**src/rtl/sysbus_pkg.sv**
```systemverilog
// Shared system-bus definitions: arbiter state codes, master select
// encodings and the default hold limit.
package sysbus_pkg;

    // State codes double as the master mux select driven on SELM
    typedef enum logic [1:0] {
        IDLE = 2'b00,
        OWN1 = 2'b01,
        OWN2 = 2'b10
    } arb_state_t;

    localparam logic [1:0] SEL_NONE = 2'b00;
    localparam logic [1:0] SEL_M1   = 2'b01;
    localparam logic [1:0] SEL_M2   = 2'b10;

    localparam int HOLD_MAX_DEF = 16;

endpackage

```
**src/rtl/arb_hold_timer.sv**
```systemverilog
// Saturating count of cycles the bus owner has kept the other master
// waiting; expired flags the limit combinationally.
module arb_hold_timer
    import sysbus_pkg::*;
#(
    parameter int HOLD_MAX = HOLD_MAX_DEF
) (
    input  logic CLK,
    input  logic RST,
    input  logic en,
    input  logic clr,
    output logic expired
);

    localparam int CNT_W = (HOLD_MAX > 0) ? $clog2(HOLD_MAX + 1) : 1;
    localparam logic [CNT_W-1:0] LIMIT = CNT_W'(HOLD_MAX);

    logic [CNT_W-1:0] cnt;

    // With no limit LIMIT is zero, so the count never leaves zero
    assign expired = (HOLD_MAX != 0) && (cnt == LIMIT);

    always_ff @(posedge CLK or posedge RST) begin
        if (RST) begin
            cnt <= '0;
        end else if (clr) begin
            cnt <= '0;
        end else if (en && (cnt != LIMIT)) begin
            cnt <= cnt + 1'b1;
        end
    end

endmodule

```
**src/rtl/bus_arbiter.sv**
```systemverilog
// Two-master round-robin bus arbiter with bounded hold time and
// handover only on slave-ready cycles.
module bus_arbiter
    import sysbus_pkg::*;
#(
    parameter int HOLD_MAX = HOLD_MAX_DEF
) (
    input  logic       CLK,
    input  logic       RST,
    input  logic       REQ_1,
    input  logic       REQ_2,
    input  logic       READY,
    output logic       GNT_1,
    output logic       GNT_2,
    output logic [1:0] SELM,
    output logic       BUSY
);

    arb_state_t state;
    arb_state_t nxt;
    logic       last_2;
    logic       r1;
    logic       r2;
    logic       rdy;
    logic       other_req;
    logic       expired;

    // Unknown inputs never trigger a transition
    assign r1  = (REQ_1 === 1'b1);
    assign r2  = (REQ_2 === 1'b1);
    assign rdy = (READY === 1'b1);

    assign other_req = (state == OWN1) ? r2 :
                       (state == OWN2) ? r1 : 1'b0;

    arb_hold_timer #(
        .HOLD_MAX(HOLD_MAX)
    ) u_hold (
        .CLK    (CLK),
        .RST    (RST),
        .en     (other_req),
        .clr    ((nxt != state) || !other_req),
        .expired(expired)
    );

    always_comb begin
        nxt = state;
        unique case (state)
            IDLE: begin
                if (r1 && r2)
                    nxt = last_2 ? OWN1 : OWN2;
                else if (r1)
                    nxt = OWN1;
                else if (r2)
                    nxt = OWN2;
            end
            OWN1: begin
                if (rdy && (!r1 || (expired && r2)))
                    nxt = r2 ? OWN2 : IDLE;
            end
            OWN2: begin
                if (rdy && (!r2 || (expired && r1)))
                    nxt = r1 ? OWN1 : IDLE;
            end
            default: nxt = IDLE;
        endcase
    end

    always_ff @(posedge CLK or posedge RST) begin
        if (RST) begin
            state  <= IDLE;
            last_2 <= 1'b1;
            GNT_1  <= 1'b0;
            GNT_2  <= 1'b0;
            SELM   <= SEL_NONE;
            BUSY   <= 1'b0;
        end else begin
            state <= nxt;
            if (nxt != state && nxt == OWN1)
                last_2 <= 1'b0;
            else if (nxt != state && nxt == OWN2)
                last_2 <= 1'b1;
            GNT_1 <= (nxt == OWN1);
            GNT_2 <= (nxt == OWN2);
            SELM  <= nxt;
            BUSY  <= (nxt != IDLE);
        end
    end

endmodule

```
**config.mk**
```make
export PLATFORM = asap7
export DESIGN_NAME = bus_arbiter
export DESIGN_NICKNAME = d
export VERILOG_FILES = /design/src/rtl/sysbus_pkg.sv /design/src/rtl/arb_hold_timer.sv /design/src/rtl/bus_arbiter.sv
export SDC_FILE = /design/constraint.sdc
export NUM_CORES = 1
export LEC_CHECK = 0
export ABC_AREA = 1
export BUFFER_PORTS_ARGS = -buffer_cell BUFx2_ASAP7_75t_R
export CAP_MARGIN = 20
export CORE_MARGIN = 1
export CORE_UTILIZATION = 55
export CORNER = BC
export CTS_BUF_LIST = BUFx4_ASAP7_75t_R BUFx8_ASAP7_75t_R BUFx16f_ASAP7_75t_R
export DETAILED_ROUTE_END_ITERATION = 6
export PLACE_DENSITY_LB_ADDON = 0.2
export SLEW_MARGIN = 20
export SYNTH_ARGS = -nofsm -noshare
export SYNTH_HDL_FRONTEND = slang
export SYNTH_HIERARCHICAL = 1
export SYNTH_MINIMUM_KEEP_SIZE = 0
export SYNTH_SLANG_ARGS = --single-unit
```
**constraint.sdc**
```tcl
# times in ps, capacitances in fF
create_clock -name CLK -period 590 [get_ports CLK]
set_input_delay 59 -clock CLK [delete_from_list [all_inputs] [get_ports CLK]]
set_output_delay 59 -clock CLK [all_outputs]
set_load 0.5 [all_outputs]
```
**asap7_excerpts/config.mk**
```make
# Some lines of asap7/config.mk
# A value set with ?= is a default, which the design's own settings replace.
export DONT_USE_CELLS          = *x1p*_ASAP7* *xp*_ASAP7*
export DONT_USE_CELLS          += SDF* ICG*
export IO_PLACER_H             ?= M4
export IO_PLACER_V             ?= M5
export PLACE_DENSITY ?= 0.60
export MIN_ROUTING_LAYER       ?= M2
export MIN_CLK_ROUTING_LAYER   ?= M4
export MAX_ROUTING_LAYER       ?= M7
```
**asap7_excerpts/tech.lef**
```lef
# Some lines of asap7/lef/asap7_tech_1x_201209.lef
LAYER M2
  TYPE ROUTING ;
  DIRECTION HORIZONTAL ;
  WIDTH 0.018 ;
  PITCH 0.045 0.036 ;
END M2
LAYER M3
  TYPE ROUTING ;
  DIRECTION VERTICAL ;
  PITCH 0.036 ;
  WIDTH 0.018 ;
END M3
LAYER M4
  TYPE ROUTING ;
  DIRECTION HORIZONTAL ;
  PITCH 0.048 ;
  WIDTH 0.024 ;
END M4
LAYER M5
  TYPE ROUTING ;
  DIRECTION VERTICAL ;
  PITCH 0.048 ;
  WIDTH 0.024 ;
END M5
LAYER M6
  TYPE ROUTING ;
  DIRECTION HORIZONTAL ;
  PITCH 0.064 ;
  WIDTH 0.032 ;
END M6
LAYER M7
  TYPE ROUTING ;
  DIRECTION VERTICAL ;
  PITCH 0.064 ;
  WIDTH 0.032 ;
  TYPE ROUTING ;
  DIRECTION VERTICAL ;
END M7
# Some lines of asap7/lef/asap7sc7p5t_28_R_1x_220121a.lef
SITE asap7sc7p5t
  CLASS CORE ;
  SIZE 0.054 BY 0.270 ;
END asap7sc7p5t
```
**asap7_excerpts/setRC.tcl**
```tcl
# Some lines of asap7/setRC.tcl
# Resistance in kohm and capacitance in fF, per um of wire. Final timing uses extracted values instead.
set_layer_rc -layer M2 -resistance 4.62311E-02 -capacitance 1.84542E-01
set_layer_rc -layer M3 -resistance 3.63251E-02 -capacitance 1.53955E-01
set_layer_rc -layer M4 -resistance 2.03083E-02 -capacitance 1.89434E-01
set_layer_rc -layer M5 -resistance 1.93005E-02 -capacitance 1.71593E-01
set_layer_rc -layer M6 -resistance 1.18619E-02 -capacitance 1.76146E-01
set_layer_rc -layer M7 -resistance 1.25311E-02 -capacitance 1.47030E-01
set_wire_rc -signal -resistance 3.23151E-02 -capacitance 1.73323E-01
set_wire_rc -clock -resistance 5.13971E-02 -capacitance 1.44549E-01
```
**asap7_excerpts/cells.lib**
```liberty
/* Excerpt of the cell library that the flow read, with its values unchanged. Cells: for some kinds
   of gate, the type with the most total area after synthesis of run 1. It also covers part of the
   worst setup path after synthesis of run 1. Delay tables are given for some arcs of that path, cut
   to the rows and columns near its slews and loads. Units and nominal conditions, the same in each
   file, are given once. Everything else is left out. */
/* asap7/lib/NLDM/asap7sc7p5t_INVBUF_RVT_FF_nldm_220122.lib.gz */
library (asap7sc7p5t_INVBUF_RVT_FF_nldm_211120) {
  delay_model : table_lookup;
  capacitive_load_unit (1,ff);
  leakage_power_unit : "1pW";
  time_unit : "1ps";
  voltage_unit : "1V";
  nom_temperature : 0;
  nom_voltage : 0.77;
  operating_conditions (PVT_0P77V_0C) {
    process : 1;
    temperature : 0;
    voltage : 0.77;
  }
  lu_table_template (delay_template_7x7_x1) {
    variable_1 : input_net_transition;
    variable_2 : total_output_net_capacitance;
  }
  cell (INVx1_ASAP7_75t_R) {
    area : 0.04374;
    pin (Y) {
      direction : output;
      function : "!A";
      timing () {
        related_pin : "A";
        timing_sense : negative_unate;
        timing_type : combinational;
        cell_rise (delay_template_7x7_x1) {
          index_1 ("10, 20, 40");
          index_2 ("2.88, 5.76");
          values ( \
            "12.5882, 20.1878", \
            "16.0743, 23.6779", \
            "21.4407, 30.6086" \
          );
        }
      }
    }
    pin (A) {
      direction : input;
      capacitance : 0.683716;
    }
  }
}
/* asap7/lib/NLDM/asap7sc7p5t_OA_RVT_FF_nldm_211120.lib.gz */
library (asap7sc7p5t_OA_RVT_FF_nldm_211120) {
  lu_table_template (delay_template_7x7_x1) {
    variable_1 : input_net_transition;
    variable_2 : total_output_net_capacitance;
  }
  cell (OAI21x1_ASAP7_75t_R) {
    area : 0.11664;
    leakage_power () {
      value : 91.5746;
    }
    pin (Y) {
      direction : output;
      function : "(!A1 * !A2) + (!B)";
      timing () {
        related_pin : "A2";
        timing_sense : negative_unate;
        timing_type : combinational;
        cell_rise (delay_template_7x7_x1) {
          index_1 ("5, 10");
          index_2 ("0.72, 1.44, 2.88");
          values ( \
            "7.62249, 9.5004, 13.1941", \
            "8.79694, 10.7015, 14.4116" \
          );
        }
      }
    }
    pin (A1) {
      direction : input;
      capacitance : 1.23921;
    }
    pin (A2) {
      direction : input;
      capacitance : 1.07892;
    }
    pin (B) {
      direction : input;
      capacitance : 1.37889;
    }
  }
}
/* asap7/lib/NLDM/asap7sc7p5t_SIMPLE_RVT_FF_nldm_211120.lib.gz */
library (asap7sc7p5t_SIMPLE_RVT_FF_nldm_250407) {
  lu_table_template (delay_template_7x7) {
    variable_1 : input_net_transition;
    variable_2 : total_output_net_capacitance;
  }
  cell (AND2x2_ASAP7_75t_R) {
    area : 0.08748;
    pin (Y) {
      direction : output;
      function : "(A * B)";
      timing () {
        related_pin : "B";
        timing_sense : positive_unate;
        timing_type : combinational;
        cell_fall (delay_template_7x7) {
          index_1 ("5, 10, 20");
          index_2 ("1.44, 2.88");
          values ( \
            "13.9294, 16.1726", \
            "15.5715, 17.8149", \
            "18.7696, 20.9977" \
          );
        }
      }
    }
    pin (A) {
      direction : input;
      capacitance : 0.565527;
    }
    pin (B) {
      direction : input;
      capacitance : 0.577011;
    }
  }
  cell (NAND2x1_ASAP7_75t_R) {
    area : 0.08748;
    pin (Y) {
      direction : output;
      function : "(!A) + (!B)";
      timing () {
        related_pin : "B";
        timing_sense : negative_unate;
        timing_type : combinational;
        cell_fall (delay_template_7x7) {
          index_1 ("10, 20");
          index_2 ("1.44, 2.88, 5.76");
          values ( \
            "8.04685, 11.0664, 16.9149", \
            "9.95867, 13.8238, 19.9753" \
          );
        }
      }
    }
    pin (A) {
      direction : input;
      capacitance : 1.07898;
    }
    pin (B) {
      direction : input;
      capacitance : 1.08055;
    }
  }
  cell (NOR2x1_ASAP7_75t_R) {
    area : 0.08748;
    cell_leakage_power : 45.8729;
    leakage_power () {
      value : 45.8729;
    }
    pin (Y) {
      direction : output;
      function : "(!A * !B)";
      timing () {
        related_pin : "A";
        timing_sense : negative_unate;
        timing_type : combinational;
        cell_fall (delay_template_7x7) {
          index_1 ("10, 20, 40");
          index_2 ("1.44, 2.88");
          values ( \
            "10.2766, 13.7406", \
            "13.0528, 16.8839", \
            "16.8677, 21.8466" \
          );
        }
      }
      timing () {
        related_pin : "B";
        timing_sense : negative_unate;
        timing_type : combinational;
        cell_rise (delay_template_7x7) {
          index_1 ("20, 40, 80");
          index_2 ("0.72, 1.44, 2.88");
          values ( \
            "9.11875, 11.9025, 16.3684", \
            "11.4874, 15.1058, 20.9371", \
            "14.5919, 19.3293, 27.0275" \
          );
        }
      }
    }
    pin (A) {
      direction : input;
      capacitance : 1.08944;
    }
    pin (B) {
      direction : input;
      capacitance : 1.10419;
    }
  }
}
/* asap7/lib/NLDM/asap7sc7p5t_SEQ_RVT_FF_nldm_220123.lib */
library (asap7sc7p5t_SEQ_RVT_FF_nldm_220123) {
  lu_table_template (delay_template_7x7) {
    variable_1 : input_net_transition;
    variable_2 : total_output_net_capacitance;
  }
  cell (DFFASRHQNx1_ASAP7_75t_R) {
    area : 0.37908;
    leakage_power () {
      value : 190.671;
    }
    pin (QN) {
      direction : output;
      function : "IQN";
      timing () {
        related_pin : "CLK";
        timing_sense : non_unate;
        timing_type : rising_edge;
        cell_fall (delay_template_7x7) {
          index_1 ("5, 10");
          index_2 ("5.76, 11.52");
          values ( \
            "56.3899, 71.9257", \
            "57.9249, 73.4601" \
          );
        }
      }
    }
    pin (CLK) {
      direction : input;
      capacitance : 0.503152;
    }
    pin (D) {
      direction : input;
      capacitance : 0.623429;
    }
    pin (RESETN) {
      direction : input;
      capacitance : 0.802909;
    }
    pin (SETN) {
      direction : input;
      capacitance : 1.16446;
    }
    ff (IQN,IQNN) {
      clear : "!SETN";
      clocked_on : "CLK";
      next_state : "!D";
      preset : "!RESETN";
    }
  }
}
```
# [Cells and area after synthesis of run 1, for the excerpt's cell types]
[synth_cell_usage] cell="DFFASRHQNx1" n=9 total_area_um2=3.412
[synth_cell_usage] cell="OAI21x1" n=8 total_area_um2=0.933
[synth_cell_usage] cell="NOR2x1" n=10 total_area_um2=0.875
[synth_cell_usage] cell="INVx1" n=17 total_area_um2=0.744
[synth_cell_usage] cell="NAND2x1" n=7 total_area_um2=0.612
[synth_cell_usage] cell="AND2x2" n=5 total_area_um2=0.437
[synth_cell_usage] cell="types not in the excerpt (15)" n=30 total_area_um2=3.310
[synth_cell_usage] cell="all cells" n=86 total_area_um2=10.323

# [Cell delays on the worst setup path before layout of run 1]
# No wires, ideal clock.
[synth_path_start] kind="reg2reg" launch_clk_at_ps=0.0
[synth_path_arcs] cell="DFFASRHQNx1" pins="CLK->QN" edges="rise->fall" input_slew_ps=0.0 output_load_fF=6.02 cell_delay_ps=55.6
[synth_path_arcs] cell="NAND2x2" pins="A->Y" edges="fall->rise" input_slew_ps=41.7 output_load_fF=3.40 cell_delay_ps=20.8
[synth_path_arcs] cell="NOR2x1" pins="A->Y" edges="rise->fall" input_slew_ps=23.2 output_load_fF=1.66 cell_delay_ps=14.3
[synth_path_arcs] cell="AND2x2" pins="B->Y" edges="fall->fall" input_slew_ps=16.0 output_load_fF=1.08 cell_delay_ps=16.9
[synth_path_arcs] cell="OAI21x1" pins="A2->Y" edges="fall->rise" input_slew_ps=6.4 output_load_fF=1.64 cell_delay_ps=10.4
[synth_path_arcs] cell="OAI21x1" pins="A2->Y" edges="rise->fall" input_slew_ps=15.9 output_load_fF=4.01 cell_delay_ps=14.9
[synth_path_arcs] cell="NOR2x1" pins="B->Y" edges="fall->rise" input_slew_ps=23.1 output_load_fF=1.08 cell_delay_ps=10.9
[synth_path_arcs] cell="NAND2x1" pins="B->Y" edges="rise->fall" input_slew_ps=14.1 output_load_fF=3.40 cell_delay_ps=13.3
[synth_path_arcs] cell="INVx1" pins="A->Y" edges="fall->rise" input_slew_ps=19.2 output_load_fF=4.13 cell_delay_ps=19.1
[synth_path_arcs] cell="OAI21x1" pins="B->Y" edges="rise->fall" input_slew_ps=28.0 output_load_fF=2.22 cell_delay_ps=15.1
[synth_path_arcs] cell="NOR2x2" pins="B->Y" edges="fall->rise" input_slew_ps=18.9 output_load_fF=0.62 cell_delay_ps=7.5
[synth_path_end] arrival_time_ps=198.8 t_required_ps=575.1 setup_slack_ps=376.3

==> flow_metrics.env, run 1 <==
export IMPL_stdcell_count=134
export IMPL_dpl_cell_count=130
export IMPL_grt_ovfl_total=0
export IMPL_reg2reg_from="u_hold/cnt[0]$_DFFE_PP0P_"
export IMPL_drv_slew=0
export IMPL_r2r_end="u_hold/cnt[3]$_DFFE_PP0P_"
export IMPL_grt_busiest_layer="M2"
export IMPL_post_synth_top_area_cell="DFFASRHQNx1"
export IMPL_drv_cap=0
export IMPL_fin_setup_tns_ps=0
export IMPL_power_dens_cells_nw_per_um2=9400
export IMPL_worstMarginPinSlew_ps=50.5
export IMPL_arrival_time_worst_endpoint_ps=247
export IMPL_most_used_standard_cell_by_instance_count_after_synthesis="INVx1"
export IMPL_cp_common_cell="OAI21x1"
export IMPL_clk_root_buffer_cell="BUFx4"
export IMPL_area_growth_syn_to_layout_pct=20.3
export IMPL_slew_hr_pct=84.2
export IMPL_grt_pass1_vias=643
export IMPL_number_of_rows_created_at_floorplan=15
export IMPL_m4_length_um=11
export IMPL_cts_resized_gates=0
export IMPL_layout_setup_ws_ps=365
export IMPL_yosys_register_bits=9
export IMPL_chipWidth_um=6.33
export IMPL_vdd_ir_max_uv=2260
export IMPL_fp_dieH_um=6.33
export IMPL_regToRegSetupSlack_ps=365
export IMPL_clock_skew_ps=0.903
export IMPL_postSynth_topFlopCell="DFFASRHQNx1"
export IMPL_antenna_diode_count=0
export IMPL_worstPathCellList="NAND2x2, NOR2x1, AND2x2, OAI21x1, OAI21x1, NOR2x1, NAND2x1, INVx1, OAI21x1, NOR2x2"
export IMPL_postSynthCellCount=86
export IMPL_synth_sequential_area_ratio_pct=33.1
export IMPL_asyncSetResetFlopFracSynth_pct=100
export IMPL_clkSinkCount=9
export IMPL_preCtsSetupSlack_ps=366
export IMPL_setup_fix_bufs_post_cts=0
export IMPL_worst_path_max_delay_cell="DFFASRHQNx1"
export IMPL_numCtsBuffers=3
export IMPL_core_area_um2=17.3
export IMPL_wl_m2_um=57
export IMPL_drc=0
export IMPL_cp_end_kind="flip-flop"
export IMPL_synth_cell_area_um2=10.3
export IMPL_critical_path_startpoint_type="flip-flop"
export IMPL_fmax_mhz=4440
export IMPL_synth_area_top_cells="DFFASRHQNx1 33%, OAI21x1 9.0%, NOR2x1 8.5%"
export IMPL_worst_r2r_cell_count=10
export IMPL_grt_setup_unrepaired="false"
export IMPL_final_layout_size_suffix_gt1_share_pct=28.8
export IMPL_ctsHoldBuffers=0
export IMPL_m4_usage_pct=2.06
export IMPL_report_final_setup_viol=0
export IMPL_worstPathMaxFanout=5
export IMPL_yosysWarningCount=33
export IMPL_cts_htree_levels=1
export IMPL_grt_first_pass_wirelength_um=263
export IMPL_grt_start_max_net_pins=6
export IMPL_worstSkewPairLatency_ps=35
export IMPL_p_leak_uw=0.00587
export IMPL_critPathRequiredTime_ps=612
export IMPL_global_route_m3_utilization_pct=9.54
export IMPL_status="finished, final reports clean"
export IMPL_final_period_utilization_pct=38.1
export IMPL_netlist_cell_type_count=21
export IMPL_hold_viol=0
export IMPL_period_needed_ps=225
export IMPL_antenna_violating_nets_post_route=0
export IMPL_m2_usage_pct=11.1
export IMPL_final_nets=110
export IMPL_timing_setup_critical_path_class="flip-flop to flip-flop"
export IMPL_wl_per_cell_um=1.12
export IMPL_final_core_utilization_pct=71.9
export IMPL_yosys_area_top_type_share_pct=33.1
export IMPL_yosys_top_cells_count="17 x INVx1, 10 x NOR2x1, 9 x DFFASRHQNx1"
export IMPL_m3_length_um=77
export IMPL_synth_avg_cell_area_um2=0.120
export IMPL_dp_hpwl_um=137
export IMPL_drt_pass1_iter_count=2
export IMPL_critical_path_max_stage_delay_ps=59
export IMPL_initial_core_util_pct=59.7
export IMPL_viasPerCell=4.99
export IMPL_clkTransAtPathRegs_ps=10
export IMPL_grt_util_all_layers_pct=5.15
export IMPL_clk_path_buf_depth=2
export IMPL_cts_tree="done"
export IMPL_vias=669
export IMPL_numPortBuffers=9
export IMPL_ioPinCount=10
export IMPL_hold_worst_slack_ps=26.7
export IMPL_design_die_area_um2=40.1
export IMPL_routed_wirelength_um=150
export IMPL_drt_initial_drc_count=17
export IMPL_place_gp_congestion=0.481
export IMPL_hold_path_class="input pin to async pin"
worst max-delay path by stage:
stage / startpoint / endpoint / slack (ps)
floorplan: u_hold/cnt[0]$_DFFE_PP0P_ / u_hold/cnt[3]$_DFFE_PP0P_ / 376
CTS: u_hold/cnt[0]$_DFFE_PP0P_ / u_hold/cnt[3]$_DFFE_PP0P_ / 365
global placement: u_hold/cnt[0]$_DFFE_PP0P_ / u_hold/cnt[3]$_DFFE_PP0P_ / 368
global route: u_hold/cnt[0]$_DFFE_PP0P_ / u_hold/cnt[3]$_DFFE_PP0P_ / 358
finish: u_hold/cnt[0]$_DFFE_PP0P_ / u_hold/cnt[3]$_DFFE_PP0P_ / 365
detailed placement: u_hold/cnt[0]$_DFFE_PP0P_ / u_hold/cnt[3]$_DFFE_PP0P_ / 366
flip-flops by register name (all words and copies together), names as in the netlist:
name / cells
last_2: 1
u_hold/cnt: 5
BUSY: 1
state: 2
layout make-up:
class,count,area [um^2]
tie cells,9,0.394
clock buffers,4,0.408
flip-flops and latches,9,3.41
well taps,30,0.875
multi-input cells,51,5.58
inverters,22,1.09
fillers,104,4.86
repair buffers,9,0.656
routing by layer:
metal	up-vias	share of wire, %
M2	353	38
M3	26	51
M4	8	7.3
M5	0	2.0
M7	-	0
M6	0	0
M1	282	-
worst max-delay path, delay by kind of cell, from the launching register on:
kind                   cells  cell delay, ps
and+or+nand+nor            6              87
DFF                        1              59
buffers and inverters      1              20
AOI/OAI and AO/OA          3              42
where the power goes:
group | switching, uW | internal, uW | leakage [uW] | total (uW)
logic | 36.4 | 22.6 | 0.00461 | 59.0
clock network | 7.46 | 16.0 | 0.000304 | 23.5
registers | 8.66 | 25.7 | 0.000962 | 34.3
cell families after synthesis:
family | share of synthesized area [%]
other cells | 0.847
simple gates | 37.6
buf+inv | 12.0
compound gates | 16.5
flops | 33.1
metrics by stage:
stage	total power, uW	instance area (um^2)
finish	117	12.4
global route	121	12.4
floorplan	84.1	10.6
detailed placement	93.9	12.0
CTS	117	12.4
global placement	92.8	12.0
cells in the final DEF, fill, tap and decap left out:
cell and count:
AND2x2 5, AND2x4 1, AND3x1 1, AND4x1 1
AO21x1 1, AOI21x1 5, BUFx2 9, BUFx4 4
DFFASRHQNx1 9, INVx1 17, INVx2 3, INVx4 2
NAND2x1 7, NAND2x2 2, NAND3x1 2, NOR2x1 10
NOR2x2 3, NOR3x1 3, OA21x2 1, OAI21x1 8
OR3x1 1, TIEHIx1 9
Note: power is estimated with default switching activity, not from simulation.
==> run 2, diff against run 1 <==
--- a/config.mk
+++ b/config.mk
@@ -5,11 +5,11 @@
 export SDC_FILE = /design/constraint.sdc
 export NUM_CORES = 1
 export LEC_CHECK = 0
-export ABC_AREA = 1
+export ABC_AREA = 0
 export BUFFER_PORTS_ARGS = -buffer_cell BUFx2_ASAP7_75t_R
 export CAP_MARGIN = 20
 export CORE_MARGIN = 1
-export CORE_UTILIZATION = 55
+export CORE_UTILIZATION = 54
 export CORNER = BC
 export CTS_BUF_LIST = BUFx4_ASAP7_75t_R BUFx8_ASAP7_75t_R BUFx16f_ASAP7_75t_R
 export DETAILED_ROUTE_END_ITERATION = 6
==> constraint.sdc (replaced) <==
# times in ps, capacitances in fF
create_clock -name CLK -period 213 [get_ports CLK]
set_input_delay 21.3 -clock CLK [delete_from_list [all_inputs] [get_ports CLK]]
set_output_delay 21.3 -clock CLK [all_outputs]
set_load 0.5 [all_outputs]
==> run 2 against run 1 <==
Compared with the run above: maximum frequency grew 11%; non-clock buffer count is 10 higher; clock skew up 0.53 ps; sequential share of layout area grew 1.9 points; combinational power grew to 2.9 times the previous value; clock power grew to 2.8 times the previous value; global-route usage rose by 0.81 points; core utilization grew 4.0 points; cell area down 6.5%.
==> flow_metrics.env, run 2 <==
export IMPL_largest_register="u_hold/cnt"
export IMPL_yosysWarningCount=33
export IMPL_final_layout_size_suffix_gt1_share_pct=46.2
export IMPL_chipWidth_um=6.09
export IMPL_largest_registers="u_hold/cnt (5), state (2)"
export IMPL_grt_pass1_vias=600
export IMPL_clk_path_buf_depth=2
export IMPL_numCtsBuffers=3
export IMPL_critical_path_max_stage_delay_ps=41
export IMPL_asyncSetResetFlopFracSynth_pct=100
export IMPL_power_switching_share_pct=37.8
export IMPL_finalPower_uw=322
export IMPL_timing_setup_critical_path_class="flip-flop to flip-flop"
export IMPL_clock_skew_ps=1.44
export IMPL_viasPerCell=5.17
export IMPL_hold_viol=0
export IMPL_grt_util_all_layers_pct=5.95
export IMPL_arrival_time_worst_endpoint_ps=225
export IMPL_area_growth_syn_to_layout_pct=28.8
export IMPL_drt_initial_drc_count=1
export IMPL_grt_ovfl_total=0
export IMPL_wl_per_cell_um=1.30
export IMPL_yosys_area_top_type_share_pct=37.8
export IMPL_final_core_utilization_pct=75.9
export IMPL_critical_path_startpoint_type="flip-flop"
export IMPL_worstSkewPairLatency_ps=35
export IMPL_final_common_cell="BUFx2"
export IMPL_period_needed_ps=203
export IMPL_cts_htree_levels=1
export IMPL_clkSinkCount=9
export IMPL_global_route_m3_utilization_pct=11.3
export IMPL_critical_path_n_buffers_inverters=3
export IMPL_m4_usage_pct=2.13
export IMPL_worst_path_max_delay_cell="DFFASRHQNx1"
export IMPL_synth_sequential_area_ratio_pct=37.8
export IMPL_numPortBuffers=9
export IMPL_power_frac_seq_pct=26.5
export IMPL_mostFrequentLayoutCells="10 x BUFx2, 9 x DFFASRHQNx1, 9 x TIEHIx1, 9 x INVx1, 9 x BUFx3"
export IMPL_pwr_share_comb_pct=52.7
export IMPL_filler_cell_count=79
export IMPL_place_gp_congestion=0.494
export IMPL_yosys_register_bits=9
export IMPL_proportion_of_power_drawn_by_the_clock_network_pct=20.8
export IMPL_grt_busiest_layer="M2"
export IMPL_hold_path_class="input pin to async pin"
export IMPL_power_dens_cells_nw_per_um2=27700
export IMPL_netlist_cell_type_count=26
export IMPL_cp_common_cell="INVx3"
export IMPL_internal_power_uw=200
export IMPL_number_of_rows_created_at_floorplan=14
export IMPL_postSynth_topFlopCell="DFFASRHQNx1"
export IMPL_worstMarginPinSlew_ps=37.1
export IMPL_synth_avg_cell_area_um2=0.137
export IMPL_synth_area_top_cells="DFFASRHQNx1 38%, NAND3x1 7.1%, INVx1 4.4%"
export IMPL_yosys_top_cells_count="9 x DFFASRHQNx1, 9 x INVx1, 4 x AND3x1, 4 x AO21x1, 4 x NAND3x1"
export IMPL_report_final_setup_viol=0
export IMPL_worstPathMaxFanout=8
export IMPL_drt_pass1_iter_count=3
export IMPL_fmax_mhz=4920
export IMPL_final_nets=97
export IMPL_grt_setup_unrepaired="false"
export IMPL_m2_usage_pct=13.3
export IMPL_initial_core_util_pct=59.0
export IMPL_clk_root_buffer_cell="BUFx4"
export IMPL_grt_start_max_net_pins=9
export IMPL_fin_setup_tns_ps=0
export IMPL_crit_family="simple AND/OR/NAND/NOR gates"
export IMPL_fp_dieH_um=6.09
export IMPL_routed_wirelength_um=155
export IMPL_cts_resized_gates=0
export IMPL_post_dp_cell_area_um2=11.1
export IMPL_setup_fix_bufs_post_cts=0
export IMPL_dp_hpwl_um=134
export IMPL_post_synth_top_area_cell="DFFASRHQNx1"
export IMPL_cts_tree="done"
export IMPL_core_area_um2=15.3
export IMPL_drv_cap=0
export IMPL_total_switching_power_uw=122
export IMPL_vdd_ir_max_uv=6240
export IMPL_design_die_area_um2=37.1
export IMPL_drc=0
export IMPL_critPathRequiredTime_ps=235
export IMPL_slew_hr_pct=88.4
export IMPL_final_period_utilization_pct=95.5
export IMPL_synth_cell_area_um2=9.03
export IMPL_vias=615
export IMPL_antenna_diode_count=0
export IMPL_cp_end_kind="flip-flop"
export IMPL_antenna_violating_nets_post_route=0
export IMPL_post_route_cell_area_um2=11.6
export IMPL_p_leak_uw=0.00639
export IMPL_grt_first_pass_wirelength_um=261
export IMPL_clkTransAtPathRegs_ps=10
export IMPL_largest_register_ffs=5
export IMPL_postSynthCellCount=66
export IMPL_worstPathCellList="BUFx3, INVx3, AND3x1, OR2x2, INVx3, OR3x4, XOR2x2, AND2x2"
export IMPL_ioPinCount=10
export IMPL_status="finished, final reports clean"
export IMPL_ctsHoldBuffers=1
export IMPL_drv_slew=0
[run 2: worst paths after layout]
| check | startpoint | endpoint | slack [ps] | cells after the start |
|---|---|---|---|---|
| max | state[1]$_DFF_PP0_ | u_hold/cnt[2]$_DFFE_PP0P_ | 10 | 8 |
| min | RST | BUSY$_DFF_PP0_ | 0.008 | 3 |
| max reg2reg | state[1]$_DFF_PP0_ | u_hold/cnt[2]$_DFFE_PP0P_ | 10 | 8 |
| min reg2reg | last_2$_DFFE_PP1P_ | last_2$_DFFE_PP1P_ | 47 | 1 |
| max in group asynchronous | RST | last_2$_DFFE_PP1P_ | 191 | 3 |
| min in group CLK | REQ_2 | last_2$_DFFE_PP1P_ | 25 | 4 |
[run 2: cells by family after synthesis]
kind of cell	share of synthesized area [%]
flops	37.8
compound gates	14.2
buf+inv	12.3
xor+xnor	3.72
other cells	0.969
simple gates	31.0
[run 2: worst register-to-register path, stage by stage (launching register included)]
cell and delay, ps:
DFFASRHQNx1 41, BUFx3 22, INVx3 8, AND3x1 17
OR2x2 19, INVx3 9, OR3x4 36, XOR2x2 26
AND2x2 14
[run 2: metrics by stage]
| stage | std cells | hold slack [ps] | setup slack, ps |
|---|---|---|---|
| after detailed placement | 114 | 31.1 | 14.1 |
| after global routing | 119 | 1.92 | 6.81 |
| after floorplan | 73 | 15.7 | 5.03 |
| after CTS | 119 | 0.473 | 11.5 |
| after global placement | 114 | 30.7 | 15.7 |
| final | 119 | 0.00792 | 9.69 |
[run 2: layout make-up]
type                    count  area (um^2)  share of cell area, %
multi-input cells          37         4.42                   38.0
flip-flops and latches      9         3.41                   29.4
repair buffers             19         1.52                   13.0
well taps                  28        0.816                   7.03
inverters                  13        0.656                   5.65
clock buffers               4        0.408                   3.51
tie cells                   9        0.394                   3.39
[run 2: metal layers]
metal / wire (um) / up-vias / part of all wire, %
M7: 0 / - / 0
M6: 0 / 0 / 0
M5: 3 / 0 / 1.9
M4: 13 / 6 / 8.4
M3: 78 / 36 / 50
M2: 60 / 323 / 39
M1: - / 250 / -
[run 2: power groups by stage]
stage	Clock (uW)	Combinational, uW	Sequential [uW]
after floorplan	0	137	83.4
after global placement	0	168	85.4
after detailed placement	0	170	86.1
after CTS	66.3	171	85.2
after global routing	68.3	177	85.7
final	66.8	170	85.4
==> run 3, diff against run 2 <==
--- a/config.mk
+++ b/config.mk
@@ -11,9 +11,9 @@
 export CORE_MARGIN = 1
 export CORE_UTILIZATION = 54
 export CORNER = BC
-export CTS_BUF_LIST = BUFx4_ASAP7_75t_R BUFx8_ASAP7_75t_R BUFx16f_ASAP7_75t_R
+export CTS_BUF_LIST = BUFx16f_ASAP7_75t_R
 export DETAILED_ROUTE_END_ITERATION = 6
-export PLACE_DENSITY_LB_ADDON = 0.2
+export PLACE_DENSITY = 0.77
 export SLEW_MARGIN = 20
 export SYNTH_ARGS = -nofsm -noshare
 export SYNTH_HDL_FRONTEND = slang
==> run 3 against run 2 <==
Compared with the run above: worst hold slack better by 0.073 ps; clock power up 140%; worst setup slack worse by 2.8 ps; die area unchanged; first-iteration DRC count rose to 17 times the previous value; register-to-register slack worse by 3 ps; power up 28%; combinational power down 5%; maximum frequency down 1.4%; critical path depth down 1; highest routed layer unchanged.
==> flow_metrics.env, run 3 (same netlist as run 2, synthesis figures left out) <==
export IMPL_status="finished, final reports clean"
export IMPL_fmax_mhz=4850
export IMPL_preCtsSetupSlack_ps=9.81
export IMPL_clkTransAtPathRegs_ps=6
export IMPL_cts_resized_gates=0
export IMPL_power_switching_share_pct=31.8
export IMPL_arrival_time_worst_endpoint_ps=219
export IMPL_grt_ovfl_total=0
export IMPL_clk_path_buf_depth=2
export IMPL_core_area_um2=15.3
export IMPL_largest_register="u_hold/cnt"
export IMPL_report_final_setup_viol=0
export IMPL_ioPinCount=10
export IMPL_antenna_diode_count=0
export IMPL_vias=623
export IMPL_final_period_utilization_pct=96.8
export IMPL_drv_slew=0
export IMPL_r2r_end="u_hold/cnt[2]$_DFFE_PP0P_"
export IMPL_numCtsBuffers=3
export IMPL_chipWidth_um=6.09
export IMPL_place_gp_congestion=0.477
export IMPL_power_frac_seq_pct=21.5
export IMPL_clk_root_buffer_cell="BUFx16f"
export IMPL_setup_fix_bufs_post_cts=0
export IMPL_initial_core_util_pct=59.0
export IMPL_numPortBuffers=9
export IMPL_cts_htree_levels=1
export IMPL_critPathRequiredTime_ps=226
export IMPL_vdd_ir_max_uv=14800
export IMPL_hold_path_class="input pin to async pin"
export IMPL_slew_hr_pct=84.8
export IMPL_worst_r2r_cell_count=7
export IMPL_cts_tree="done"
export IMPL_largest_register_ffs=5
export IMPL_viasPerCell=5.32
export IMPL_largest_registers="u_hold/cnt (5), state (2)"
export IMPL_dp_hpwl_um=112
export IMPL_m4_length_um=19
export IMPL_area_growth_syn_to_layout_pct=33.6
export IMPL_final_layout_size_suffix_gt1_share_pct=43.8
export IMPL_drc=0
export IMPL_internal_power_uw=281
export IMPL_regToRegSetupSlack_ps=7
export IMPL_mostFrequentLayoutCells="10 x INVx1, 9 x DFFASRHQNx1, 9 x TIEHIx1, 9 x BUFx2, 8 x BUFx3"
export IMPL_worstMarginPinSlew_ps=48.7
export IMPL_final_common_cell="INVx1"
export IMPL_post_dp_cell_area_um2=11.1
export IMPL_hold_viol=0
export IMPL_proportion_of_power_drawn_by_the_clock_network_pct=39.5
export IMPL_timing_setup_critical_path_class="flip-flop to flip-flop"
export IMPL_layout_setup_ws_ps=6.84
export IMPL_clock_skew_ps=0.920
export IMPL_fin_setup_tns_ps=0
export IMPL_wl_m2_um=52
export IMPL_final_nets=95
export IMPL_total_switching_power_uw=131
export IMPL_m3_length_um=71
export IMPL_regArea_um2=3.41
export IMPL_fp_dieH_um=6.09
export IMPL_period_needed_ps=206
export IMPL_design_die_area_um2=37.1
export IMPL_antenna_violating_nets_post_route=0
export IMPL_grt_start_max_net_pins=9
export IMPL_p_leak_uw=0.00695
export IMPL_pwr_share_comb_pct=39.0
export IMPL_reg2reg_from="state[0]$_DFF_PP0_"
export IMPL_filler_cell_count=80
export IMPL_grt_pass1_vias=595
export IMPL_drt_pass1_iter_count=4
export IMPL_drv_cap=0
export IMPL_cp_end_kind="flip-flop"
export IMPL_power_dens_cells_nw_per_um2=34200
export IMPL_worstPathMaxFanout=7
export IMPL_number_of_rows_created_at_floorplan=14
export IMPL_grt_setup_unrepaired="false"
export IMPL_wl_per_cell_um=1.26
export IMPL_critical_path_startpoint_type="flip-flop"
export IMPL_hold_worst_slack_ps=0.0811
export IMPL_grt_first_pass_wirelength_um=264
export IMPL_drt_initial_drc_count=17
export IMPL_routed_wirelength_um=148
export IMPL_multi_input_comb_area_um2=4.42
export IMPL_clkSinkCount=9
export IMPL_ctsHoldBuffers=0
export IMPL_crit_path_start="state[0]$_DFF_PP0_"
export IMPL_post_route_cell_area_um2=12.1
export IMPL_grt_util_all_layers_pct=5.97
export IMPL_worstSkewPairLatency_ps=27
-- run 3: changes by cell type in the layout (fill, tap and decap cells not counted) --
cell     before  now
INVx1         9   10
BUFx2        10    9
BUFx16f       0    3
BUFx3         9    8
BUFx4         4    0
-- run 3: power groups by stage --
| stage | sequential (uW) | combinational, uW | clock (uW) |
|---|---|---|---|
| after floorplan | 83.4 | 137 | 0 |
| after global placement | 88.8 | 159 | 0 |
| after detailed placement | 89.1 | 160 | 0 |
| after CTS | 88.6 | 161 | 163 |
| after global routing | 89.5 | 169 | 166 |
| final | 88.5 | 161 | 163 |
-- run 3: per-stage QoR --
step	total power, uW	utilization, %	cells
after floorplan	220	-	73
after global placement	248	72.2	113
after detailed placement	249	72.2	113
after CTS	413	78.8	117
after global routing	424	78.8	117
final	412	78.8	117
-- run 3: worst max-delay path by stage --
| stage | to | slack, ps |
|---|---|---|
| finish | u_hold/cnt[2]$_DFFE_PP0P_ | 7 |
| floorplan | u_hold/cnt[2]$_DFFE_PP0P_ | 5 |
| global placement | u_hold/cnt[2]$_DFFE_PP0P_ | 11 |
| global route | u_hold/cnt[2]$_DFFE_PP0P_ | 3 |
| detailed placement | u_hold/cnt[2]$_DFFE_PP0P_ | 10 |
| CTS | u_hold/cnt[2]$_DFFE_PP0P_ | 8 |
-- run 3: layout make-up --
class	instances	area share (%)
clock buffers	3	7.98
clock inverters	1	0.363
inverters	13	5.44
multi-input cells	37	36.6
flip-flops and latches	9	28.3
well taps	28	6.77
tie cells	9	3.26
repair buffers	17	11.2
-- run 3: worst max-delay path: stages, from the launching register on --
cell	delay, ps
DFFASRHQNx1	58
INVx2	12
AND3x1	18
OR2x2	20
INVx3	8
OR3x4	36
XOR2x2	25
AND2x2	14
-- run 3: routing by layer --
layer / share of wire, % / GRT usage [%]
M2: 35 / 12.7
M3: 48 / 11.6
M4: 13 / 3.42
M5: 2.0 / 1.58
M6: 0 / 0
M7: 0 / 0
